## src/rtl/instruction_fetch_unit.sv

```systemverilog
// instruction_fetch_unit: owns the PC, addresses the synchronous instruction memory and
// buffers one-cycle-latency returns in a prefetch FIFO presented to decode via valid/ready.
module instruction_fetch_unit #(
  parameter int PC_WIDTH = 64,
  parameter logic [PC_WIDTH-1:0] RESET_PC = '0,
  parameter int FIFO_DEPTH = 2
) (
  input  logic                clock,
  input  logic                reset,
  input  logic                fetch_enable,
  input  logic                redirect_valid,
  input  logic [PC_WIDTH-1:0] redirect_pc,
  output logic [PC_WIDTH-1:0] mem_readAddress,
  input  logic [31:0]         mem_instruction,
  output logic                inst_valid,
  input  logic                inst_ready,
  output logic [31:0]         inst_out,
  output logic [PC_WIDTH-1:0] inst_pc
);
  localparam int AW = FIFO_DEPTH > 1 ? $clog2(FIFO_DEPTH) : 1;
  localparam int CW = $clog2(FIFO_DEPTH + 1);
  typedef enum logic {IDLE, RUN} state_t;
  state_t state, state_nx;
  logic run, pop, push, issue, inflight;
  logic [PC_WIDTH-1:0] pc, inflight_pc;
  logic [AW-1:0] head, tail;
  logic [CW-1:0] count;
  logic [CW:0] used;
  logic [31:0] fifo_inst [FIFO_DEPTH];
  logic [PC_WIDTH-1:0] fifo_pc [FIFO_DEPTH];

  function automatic logic [AW-1:0] nxt(input logic [AW-1:0] p);
    return p == AW'(FIFO_DEPTH - 1) ? '0 : p + 1'b1;
  endfunction

  always_ff @(posedge clock or posedge reset)
    if (reset) state <= IDLE;
    else state <= state_nx;

  always_comb state_nx = fetch_enable ? RUN : IDLE;

  // The enabling cycle itself already issues, so fetch starts without a bubble.
  always_comb run = state == RUN || state_nx == RUN;

  assign inst_valid = count != '0;
  assign pop = inst_valid && inst_ready;
  assign push = inflight && !redirect_valid;
  assign used = {1'b0, count} + (CW+1)'(inflight) - (CW+1)'(pop);
  assign issue = run && fetch_enable && !redirect_valid && used < (CW+1)'(FIFO_DEPTH);
  assign mem_readAddress = pc >> 2;
  assign inst_out = inst_valid ? fifo_inst[head] : '0;
  assign inst_pc = inst_valid ? fifo_pc[head] : '0;

  always_ff @(posedge clock or posedge reset)
    if (reset) begin
      pc <= RESET_PC;
      inflight <= 1'b0;
      inflight_pc <= '0;
      head <= '0;
      tail <= '0;
      count <= '0;
    end else if (redirect_valid) begin
      pc <= redirect_pc & ~PC_WIDTH'(3);
      inflight <= 1'b0;
      head <= '0;
      tail <= '0;
      count <= '0;
    end else begin
      if (issue) begin
        pc <= pc + PC_WIDTH'(4);
        inflight_pc <= pc;
      end
      inflight <= issue;
      if (push) tail <= nxt(tail);
      if (pop) head <= nxt(head);
      count <= count + CW'(push) - CW'(pop);
    end

  // Storage is qualified by count, so it needs no reset.
  always_ff @(posedge clock)
    if (push) begin
      fifo_inst[tail] <= mem_instruction;
      fifo_pc[tail] <= inflight_pc;
    end
endmodule

```

## config.mk

```make
export PLATFORM = asap7
export DESIGN_NAME = instruction_fetch_unit
export DESIGN_NICKNAME = d
export VERILOG_FILES = /design/src/rtl/instruction_fetch_unit.sv
export SDC_FILE = /design/constraint.sdc
export NUM_CORES = 1
export LEC_CHECK = 0
export BUFFER_PORTS_ARGS = -buffer_cell BUFx2_ASAP7_75t_R
export CAP_MARGIN = 0
export CELL_PAD_IN_SITES_DETAIL_PLACEMENT = 1
export CELL_PAD_IN_SITES_GLOBAL_PLACEMENT = 1
export CORE_MARGIN = 1.5
export CORE_UTILIZATION = 42
export CORNER = TC
export CTS_CLUSTER_SIZE = 16
export DETAILED_ROUTE_END_ITERATION = 16
export PLACE_DENSITY_LB_ADDON = 0.3
export SETUP_SLACK_MARGIN = 2.0
export SYNTH_ARGS = -nofsm -noshare
export SYNTH_HDL_FRONTEND = slang
export SYNTH_SLANG_ARGS = --single-unit
```

## constraint.sdc

```tcl
# times in ps, capacitances in fF
create_clock -name clock -period 360 [get_ports clock]
set_input_delay 36 -clock clock [delete_from_list [all_inputs] [get_ports clock]]
set_output_delay 36 -clock clock [all_outputs]
set_load 1 [all_outputs]
```

# ---- Word-level counts from Yosys, hierarchy flattened
# Memory sizes are Yosys's and may differ from the RTL's.
# Cells that the tools add are included.
dict set report op_classes {
  order_cmp 1
  n_addsub 7
  bitwise 1
  mux 15
  reduce_logical 12
}
# operator n
set op_table {}
lappend op_table {{64-bit two-way mux} 3}
lappend op_table {{64-bit by 3-bit adder with 64-bit output (second input constant)} 1}
lappend op_table {{32-bit two-way mux} 1}
lappend op_table {{1-bit two-way mux} 10}
lappend op_table {{2-bit nonzero test} 4}
lappend op_table {{1-bit logical AND} 5}
lappend op_table {{2-bit by 1-bit adder with 3-bit output} 1}
lappend op_table {{3-bit by 2-bit less-than comparator with 1-bit output (second input constant)} 1}
lappend op_table {{3-bit by 1-bit subtractor with 3-bit output} 1}
lappend op_table {{1-bit adder (second input constant)} 2}
lappend op_table {{2-bit by 1-bit adder with 2-bit output} 1}
lappend op_table {{2-bit two-way mux} 1}
lappend op_table {{2-bit AND reduction} 1}
lappend op_table {{2-bit by 1-bit subtractor with 2-bit output} 1}
lappend op_table {{1-bit zero test} 1}
lappend op_table {{1-bit logical OR} 1}
lappend op_table {{1-bit NOT} 1}
dict set report word_totals {
  ramBits 192
  input_bits 101
  register_bits 134
  n_memories 2
}
# name depth width read_ports rd_ports_with_merged_regs wr line_no
set memory_table {}
lappend memory_table {fifo_pc 2 64 1 0 1 30} ;# logic [PC_WIDTH-1:0] fifo_pc [FIFO_DEPTH];
lappend memory_table {fifo_inst 2 32 1 0 1 29} ;# logic [31:0] fifo_inst [FIFO_DEPTH];

# ---- Logic depth before layout (Yosys ltp)
# Gate-level depths: netlist of run 1.
dict set report depth {
  depth_word 7
  ltp_mapped 8
  mapped_depth_nobuf 6
}

# ---- Worst setup path before layout of run 1
# No wires, ideal clock.
dict set report synth_path {
  path_type {register to register}
  start {register pc[21]}
  end {register pc[36]}
  required_time_ps 341.0
  stages_incl_launch_ff 8
  synth_period_minus_slack_ps 330.1
  arrival_ps 311.1
  path_slack_ps 29.9
  path_buffers 2
  cell_sequence {DFFASRHQNx1 > OR5x1 > BUFx3 > OR5x1 > BUFx6f > OR3x1 > OAI21x1 > AO31x2}
}
dict set report synth_between {
  elab_chain_cells 3
}
# item line_no
set synth_rtl {}
lappend synth_rtl {{start: declaration} 25} ;# logic [PC_WIDTH-1:0] pc, inflight_pc;
lappend synth_rtl {{start signal: assignment} 63} ;# pc <= redirect_pc & ~PC_WIDTH'(3);
lappend synth_rtl {{start signal: assignment} 70} ;# pc <= pc + PC_WIDTH'(4);
lappend synth_rtl {{64-bit by 3-bit adder with 64-bit output} 70}
lappend synth_rtl {{64-bit two-way mux} 69} ;# if (issue) begin
lappend synth_rtl {{64-bit two-way mux} 62} ;# end else if (redirect_valid) begin
# Every way passes these cells. The select of a mux whose other input is x is not followed.
# A chain may end at the register's enable or synchronous reset.

# ---- Worst setup path after layout of run 1
dict set report layout_path {
  start {register count[1]}
  end {register inflight_pc[34]}
}
dict set report layout_between {
  elab_chain_cells 6
  word_cells_on_any_way 7
  cone_classes {add/sub (2); order compare (1); reduce/logical (4)}
}
# item line_no
set layout_rtl {}
lappend layout_rtl {{start: declaration} 27} ;# logic [CW-1:0] count;
lappend layout_rtl {{start signal: assignment} 76} ;# count <= count + CW'(push) - CW'(pop);
lappend layout_rtl {{parallel branches: the longest is 2 deep, another holds 2-bit by 1-bit adder with 3-bit output} --}
lappend layout_rtl {{3-bit by 1-bit subtractor with 3-bit output *} 48} ;# assign used = {1'b0, count} + (CW+1)'(inflight) - (CW+1)'(pop);
lappend layout_rtl {{3-bit by 2-bit less-than comparator with 1-bit output *} 49} ;# assign issue = run && fetch_enable && !redirect_valid && used < (CW+1)'(FIFO_DEPTH);
lappend layout_rtl {{1-bit logical AND *} 49}
lappend layout_rtl {{2-bit AND reduction (no line) *} --}
lappend layout_rtl {{end signal: assignment} 71} ;# inflight_pc <= pc;
lappend layout_rtl {{end: declaration} 25}
# Every way passes the cells marked *.

==> results of run 1 <==
[synth_stat cells]
| cell | count |
|---|---|
| AOI21x1_ASAP7_75t_R | 64 |
| BUFx2_ASAP7_75t_R | 120 |
| OA31x2_ASAP7_75t_R | 3 |
| TIELOx1_ASAP7_75t_R | 1 |
| OA221x2_ASAP7_75t_R | 1 |
| AOI22x1_ASAP7_75t_R | 1 |
| NOR3x1_ASAP7_75t_R | 7 |
| OR3x1_ASAP7_75t_R | 39 |
| BUFx3_ASAP7_75t_R | 8 |
| AND4x1_ASAP7_75t_R | 21 |
| OR5x1_ASAP7_75t_R | 27 |
| DFFASRHQNx1_ASAP7_75t_R | 129 |
| OAI21x1_ASAP7_75t_R | 12 |
| AOI221x1_ASAP7_75t_R | 2 |
| OA21x2_ASAP7_75t_R | 129 |
| XOR2x2_ASAP7_75t_R | 1 |
| OR2x2_ASAP7_75t_R | 14 |
| AO21x1_ASAP7_75t_R | 90 |
| OA211x2_ASAP7_75t_R | 99 |
| DFFHQNx1_ASAP7_75t_R | 188 |
| XNOR2x2_ASAP7_75t_R | 15 |
| AND2x2_ASAP7_75t_R | 151 |
| BUFx4f_ASAP7_75t_R | 2 |
| AO221x1_ASAP7_75t_R | 3 |
| AO31x2_ASAP7_75t_R | 50 |
| TIEHIx1_ASAP7_75t_R | 1 |
| BUFx6f_ASAP7_75t_R | 2 |
| NOR2x1_ASAP7_75t_R | 51 |
| OR4x1_ASAP7_75t_R | 29 |
| AO22x1_ASAP7_75t_R | 6 |
| AND5x1_ASAP7_75t_R | 11 |
| AND3x1_ASAP7_75t_R | 16 |
| AOI211x1_ASAP7_75t_R | 2 |
| NAND2x1_ASAP7_75t_R | 226 |
| INVx1_ASAP7_75t_R | 176 |
[metrics by stage]
| step | instance area, um2 | hold slack [ps] | TNS, ps | instances | power, mW |
|---|---|---|---|---|---|
| final | 288.4 | 5.165 | -72.57 | 2479 | 3.157 |
| after global routing | 288.4 | 0.9430 | -112.9 | 2479 | 3.257 |
| after CTS | 287.4 | 0.01188 | 0 | 2476 | 3.157 |
| after detailed placement | 260.3 | 53.75 | 0 | 2180 | 2.271 |
| after global placement | 260.3 | 53.18 | 0 | 2180 | 2.254 |
| after floorplan | 240.1 | 44.20 | 0 | 1828 | 2.115 |
[cells by family after synthesis]
group,after synthesis
AND/OR/NAND/NOR,592
AO/OA/AOI/OAI,462
flip-flops,317
buffers and inverters,308
XOR/XNOR,16
other,2
[worst max path at each step]
stage | start | to | cells past startpoint
after floorplan | pc[21] | pc[36] | 7
after global placement | pc[5] | pc[36] | 6
after detailed placement | pc[5] | pc[36] | 6
after CTS | head | inst_pc[44] | 5
after global routing | count[1] | inflight_pc[34] | 7
final | count[1] | inflight_pc[34] | 7
[sequential cells by signal, indices dropped and copies added, names as in the netlist]
register	cells
pc	62
inflight	1
count	2
fifo_inst	64
fifo_pc	124
tail	1
inflight_pc	62
head	1
[power breakdown]
part	total [mW]	internal [mW]	leakage, nW	switching, mW
Sequential	1.53	1.36	66.0	0.162
Clock	0.827	0.449	12.0	0.378
Combinational	0.804	0.447	155	0.357
Total	3.16	2.26	233	0.898
[worst max-delay path: cells and delay by family (launching register included)]
kind | cells | cell delay, ps
AOI/OAI and AO/OA | 3 | 79
buffers and inverters | 2 | 58
DFF | 1 | 68
and+or+nand+nor | 2 | 90
[metal layers]
metal | GRT usage | wire, um
M5 | 0.01921 | 180
M7 | 0 | 0
M3 | 0.2229 | 3152
M4 | 0.02491 | 581
M6 | 0 | 0
M2 | 0.2405 | 2431
[cell type report]
type                    instances  area [um2]
tie cells                     133       5.817
well taps                     174       5.074
flip-flops and latches        317       103.7
multi-input cells            1070       113.1
fillers                      3798       265.9
repair buffers                570       44.80
inverters                     176       7.771
clock buffers                  38       8.034
clock inverters                 1     0.07290
[what timing repair did]
action                                  in CTS  in global routing
hold buffers                               252                  1
setup buffers                                5                  1
gates cloned                                 0                  2
hold endpoints to repair                   185                  1
gates resized for setup                      5                 19
endpoints found under the setup margin      71                 91
pin swaps                                    1                  4
==> impl_summary.txt, run 1 <==
----------------------------------------------------
[Setup path]
  Reg-to-Reg End ... inflight_pc[34]
  Startpoint type of the worst setup path ... register
  Data arrival time of the critical path ... roughly 440 ps
  Worst Setup End Kind ... register
  Maximum fanout encountered on the critical timing path ... 78
  CP required ... roughly 430 ps
  Cell type of the slowest stage on the worst timing path ... DFFASRHQNx1_ASAP7_75t_R
  Number of cell instances on the worst register-to-register path ... 7
  Crit Path Category ... register to register
  Startpoint of the lowest-slack register-to-register path ... count[1]
  CP cell instances ... BUFx3 -> AO21x1 -> AOI22x1 -> OR3x2 -> BUFx12f -> NAND2x1 -> OA21x2
  Delay of the slowest cell on the worst path ... 68 ps
  Reg2Reg Setup Slack ... -9 ps

[Placement]
  GPL Wtd Cong ... around 0.57
  Worst setup timing slack at the placement stage ... about 26 ps
  Total of buffers placed on input and output ports ... 255
  Detailed placer's ending HPWL ... between 4000 and 5000 um

[Worst hold path]
  End of the worst hold path ... fifo_inst[0][26]
  Min-delay worst type ... primary input to register
  Hold wc startpoint ... mem_instruction[26]
  Cell count of the worst hold path ... 4

[Timing]
  Pins Over Slew Limit ... 0
  Final critical-path required period ... 369.1 ps
  Minimum setup slack in the final design ... -9.119 ps
  Count of endpoints failing setup in the final report ... 14
  Count of endpoints failing hold in the final timing report ... 0
  Max transition margin ... 0.1345
  Worst setup skew after layout ... 10.34 ps
  Slew at the pin closest to its max-slew limit ... around 280 ps
  Fmax ... 2.709 GHz
  Ratio of final minimum period to clock period ... 1.025

[Power]
  Worst supply voltage drop on vdd ... 3681 uV
  Power density over the cells ... 10950 nW/um2
  Leakage ... approximately 230 nW

[Drt]
  Remaining design rule violation count ... 0
  Number of detailed-routing iterations run before antenna repair ... 4
  Overall via count from detail_route ... approximately 18000
  Antenna viol nets, final ... 0
  Starting DRC count in detailed routing ... 316
  Mean number of vias per cell ... around 7.4
  Post-DR wirelength/cell ... 2.560 um
  Overall routed net length ... 6346 um

[Finish]
  Commonest cells after routing, fill and taps aside ... BUFx2_ASAP7_75t_R (522), NAND2x1_ASAP7_75t_R (221), DFFHQNx1_ASAP7_75t_R (188)
  Number of antenna repair diodes ... 0
  Area growth, synth to finish ... 23.10%
  Most common cell after layout, fill and taps aside ... BUFx2_ASAP7_75t_R
  Post-route core utilization ... 0.5203
  Share of cells above drive strength 1 ... 0.4685
  Final net count ... roughly 2400

[Synth]
  Number of synthesis warnings ... 1
  Largest cells by area after synthesis ... DFFHQNx1_ASAP7_75t_R (23%), DFFASRHQNx1_ASAP7_75t_R (21%), NAND2x1_ASAP7_75t_R (8.4%), AND2x2_ASAP7_75t_R (5.6%), OA21x2_ASAP7_75t_R (5.6%)
  Netlist area before placement ... approximately 230 um2
  Number of instances in the synthesized netlist ... 1697
  Combinational family with the most area after synthesis ... compound AO/OA/AOI/OAI gates
  Sequential fraction of the synthesis area ... 0.4427
  Mean Syn Cell Area ... ~0.14 um2
  Count of unique library cells instantiated by Yosys ... 35
  Library cell with the largest summed area after synthesis ... DFFHQNx1_ASAP7_75t_R
  Synthesized-area fraction occupied by and/or/nand/nor cells ... 0.2310
  Area share of the largest cell type after synthesis ... 0.2340
  Seq cells post-synth ... around 320
  Share of the synthesized area in compound gates (AO/OA/AOI/OAI) ... 0.2396
  Synthesized-area fraction occupied by xor and xnor cells ... 0.01095
  Adder-cell share of the synthesized area ... 0

[Die]
  Cell row count ... 87
  Die outline area ... roughly 700 um2
  Core footprint ... ~550 um2
  Starting density of the core ... 0.4227
  Die height ... 26.62 um
  Horizontal die dimension ... between 20 and 30 um
  Io pins ... 262

[GRT]
  Grt ovf ... 0
  Vias in the first global route ... 17450
  Overall Global Routing Usage ... 0.1046
  Global-route wire length before repair ... approximately 9600 um
  Largest net degree at the start of global routing ... 109

[Flow run]
  Max-cap violation count ... 0

[Clocking]
  Total number of clock tree sinks ... roughly 320
  Skew-Pair Late Insertion Delay ... between 90 and 100 ps
  CTS Buf Count ... 23
  Clock tree from TritonCTS ... built
  CTS HTree Levels ... 1
  Clock transition at the registers of the reported paths ... roughly 15 ps
  Clk root buf ... BUFx8_ASAP7_75t_R
  Max Root-Sink Buffers ... 3

[Run status]
  Failing checks ... setup timing
  Outcome ... finished, violations left

----------------------------------------------------
Power figures use the tool's default switching activity.
==> run 2: changes to the inputs <==
- CELL_PAD_IN_SITES_DETAIL_PLACEMENT: 1 -> not set
- CELL_PAD_IN_SITES_GLOBAL_PLACEMENT: 1 -> not set
- CORE_UTILIZATION: 42 -> 45
==> run 2 against run 1 <==
Net effect:
- the flow now finishes without violations
- non-clock buffer count grew 5
- first-iteration DRC count rose by 5.7%
- routed wire length fell by 5.9%
- combinational power is essentially flat
- design area grew 0.46%
- clock power is 0.5% lower
- power is essentially flat
==> impl_summary.txt, run 2 (same netlist as run 1, synthesis figures left out) <==
----------------------------------------------------
[Timing]
  Worst setup skew after layout ... ~9.5 ps
  Max transition margin ... 0.02255
  Pins Over Slew Limit ... 0
  Minimum setup slack in the final design ... about 1.4 ps
  Count of endpoints failing setup in the final report ... 0
  Slew at the pin closest to its max-slew limit ... 312.8 ps
  Count of endpoints failing hold in the final timing report ... 0
  Worst hold slack across all endpoints ... 3.289 ps
  Final critical-path required period ... 358.6 ps
  Setup total negative slack ... 0 ps
  Unrepaired setup endpoints after global routing ... true
  Ratio of final minimum period to clock period ... 0.9960
  Fmax ... ~2.8 GHz

[Finish]
  Register area ... between 100 and 150 um2
  Most common cell after layout, fill and taps aside ... BUFx2_ASAP7_75t_R
  Commonest cells after routing, fill and taps aside ... BUFx2_ASAP7_75t_R (521), NAND2x1_ASAP7_75t_R (208), DFFHQNx1_ASAP7_75t_R (188)
  Final net count ... between 2000 and 2500
  Multi-input gate area in the final layout ... approximately 110 um2
  Top flop regs ... fifo_pc x124, fifo_inst x64
  Area growth, synth to finish ... 23.67%
  Number of flip-flops in the largest register ... 124
  Fillcell total ... around 2600
  Largest register by flop count ... fifo_pc
  Number of antenna repair diodes ... 0
  Share of cells above drive strength 1 ... 0.4749

[Clocking]
  Skew-Pair Late Insertion Delay ... 93 ps
  CTS Buf Count ... 23
  CTS HTree Levels ... 1
  Max Root-Sink Buffers ... 3
  Clock transition at the registers of the reported paths ... 15 ps
  Clk root buf ... BUFx8_ASAP7_75t_R
  Clock tree from TritonCTS ... built
  Total number of clock tree sinks ... ~320

[Drt]
  Remaining design rule violation count ... 0
  Number of detailed-routing iterations run before antenna repair ... 4
  DR WL M3 ... roughly 2800 um
  M4 wirelength from detailed routing ... 606 um
  Antenna viol nets, final ... 0
  Post-DR wirelength/cell ... around 2.4 um
  Starting DRC count in detailed routing ... around 330
  Overall routed net length ... about 6000 um
  Mean number of vias per cell ... 7.301
  Overall via count from detail_route ... between 15000 and 20000
  DRT M2 WL ... roughly 2400 um

[Setup path]
  CP cell instances ... INVx1 -> AND3x1 -> BUFx10 -> AND2x2 -> AOI21x1
  Worst Setup End Kind ... register
  Critical Path Source ... inflight
  Crit Path Category ... register to register
  Data arrival time of the critical path ... about 430 ps
  Startpoint type of the worst setup path ... register
  Cell type of the slowest stage on the worst timing path ... DFFASRHQNx1_ASAP7_75t_R
  Startpoint of the lowest-slack register-to-register path ... inflight
  Maximum fanout encountered on the critical timing path ... 102
  CP required ... roughly 430 ps
  Delay of the slowest cell on the worst path ... around 75 ps

[GRT]
  Overall Global Routing Usage ... 0.1032
  Vias in the first global route ... 16420
  Grt ovf ... 0
  Global-route wire length before repair ... around 9000 um
  Largest net degree at the start of global routing ... approximately 110

[Worst hold path]
  Hold wc startpoint ... mem_instruction[14]
  Min-delay worst type ... primary input to register

[Placement]
  Detailed placer's ending HPWL ... 3890 um
  Worst setup timing slack at the placement stage ... between 20 and 30 ps
  GPL Wtd Cong ... 0.5615
  Total of buffers placed on input and output ports ... between 200 and 300

[Flow run]
  Max-cap violation count ... 0

[Power]
  Leakage ... approximately 240 nW
  Power density over the cells ... between 10000 and 15000 nW/um2
  Worst supply voltage drop on vdd ... a little under 4000 uV

[Die]
  Die outline area ... between 600 and 700 um2
  Core footprint ... 516.8 um2
  Starting density of the core ... 0.4534
  Cell row count ... 84
  Horizontal die dimension ... roughly 26 um
  Io pins ... approximately 260
  Die height ... between 20 and 30 um

[Run status]
  Outcome ... completed

----------------------------------------------------
==> run 2: layout make-up <==
type	instances	area share
multi-input cells	1070	0.3930
flip-flops and latches	317	0.3579
repair buffers	575	0.1573
clock buffers	38	0.02772
inverters	176	0.02682
tie cells	133	0.02008
well taps	168	0.01691
clock inverters	1	0.0002516
==> run 2: path summary, 6_finish.rpt <==
kind | endpoint | slack, ps | cells after the start
max reg2reg | fifo_pc[0][40] | 1 | 5
min in group asynchronous | inflight_pc[22] | 6 | 4
min reg2reg | fifo_pc[0][16] | 53 | 1
min | fifo_inst[1][14] | 3 | 4
max in group asynchronous | inflight_pc[61] | 226 | 5
max | fifo_pc[0][40] | 1 | 5
==> run 2: what timing repair did <==
item,CTS,global route
pin swaps,1,14
endpoints found under the hold margin,195,3
endpoints found under the setup margin,73,108
gates resized for setup,7,25
hold buffers,249,2
cloned,2,3
setup buffers,2,6
==> run 2: metrics by stage <==
step | util | cells | total power [mW] | area, um2
6_report | 0.5607 | 2478 | 3.155 | 289.8
5_1_grt | 0.5607 | 2478 | 3.252 | 289.8
4_1_cts | 0.5552 | 2467 | 3.145 | 286.9
3_5_place_dp | 0.5029 | 2175 | 2.263 | 259.9
3_3_place_gp | 0.5029 | 2175 | 2.249 | 259.9
2_1_floorplan | - | 1828 | 2.115 | 240.1
==> run 2: power breakdown <==
part	total, mW	switching, mW	internal (mW)	leakage (nW)
Clock	0.823	0.375	0.449	12.0
Sequential	1.53	0.164	1.36	66.0
Combinational	0.804	0.351	0.453	158
==> run 2: worst max-delay path: cells and delay by family (launching register included) <==
kind,cells,cell delay (ps)
AND/OR/NAND/NOR,2,93
buffers and inverters,2,57
flip-flops,1,75
AO/OA/AOI/OAI,1,15
==> run 2: metal layers <==
metal / vias up / part of all wire / GRT usage
M2: 10000 / 0.39 / 0.2524
M5: 0 / 0.028 / 0.01952
M1: 6769 / - / -
M7: - / 0 / 0
M3: 1153 / 0.48 / 0.2067
M4: 168 / 0.10 / 0.02401
M6: 0 / 0 / 0
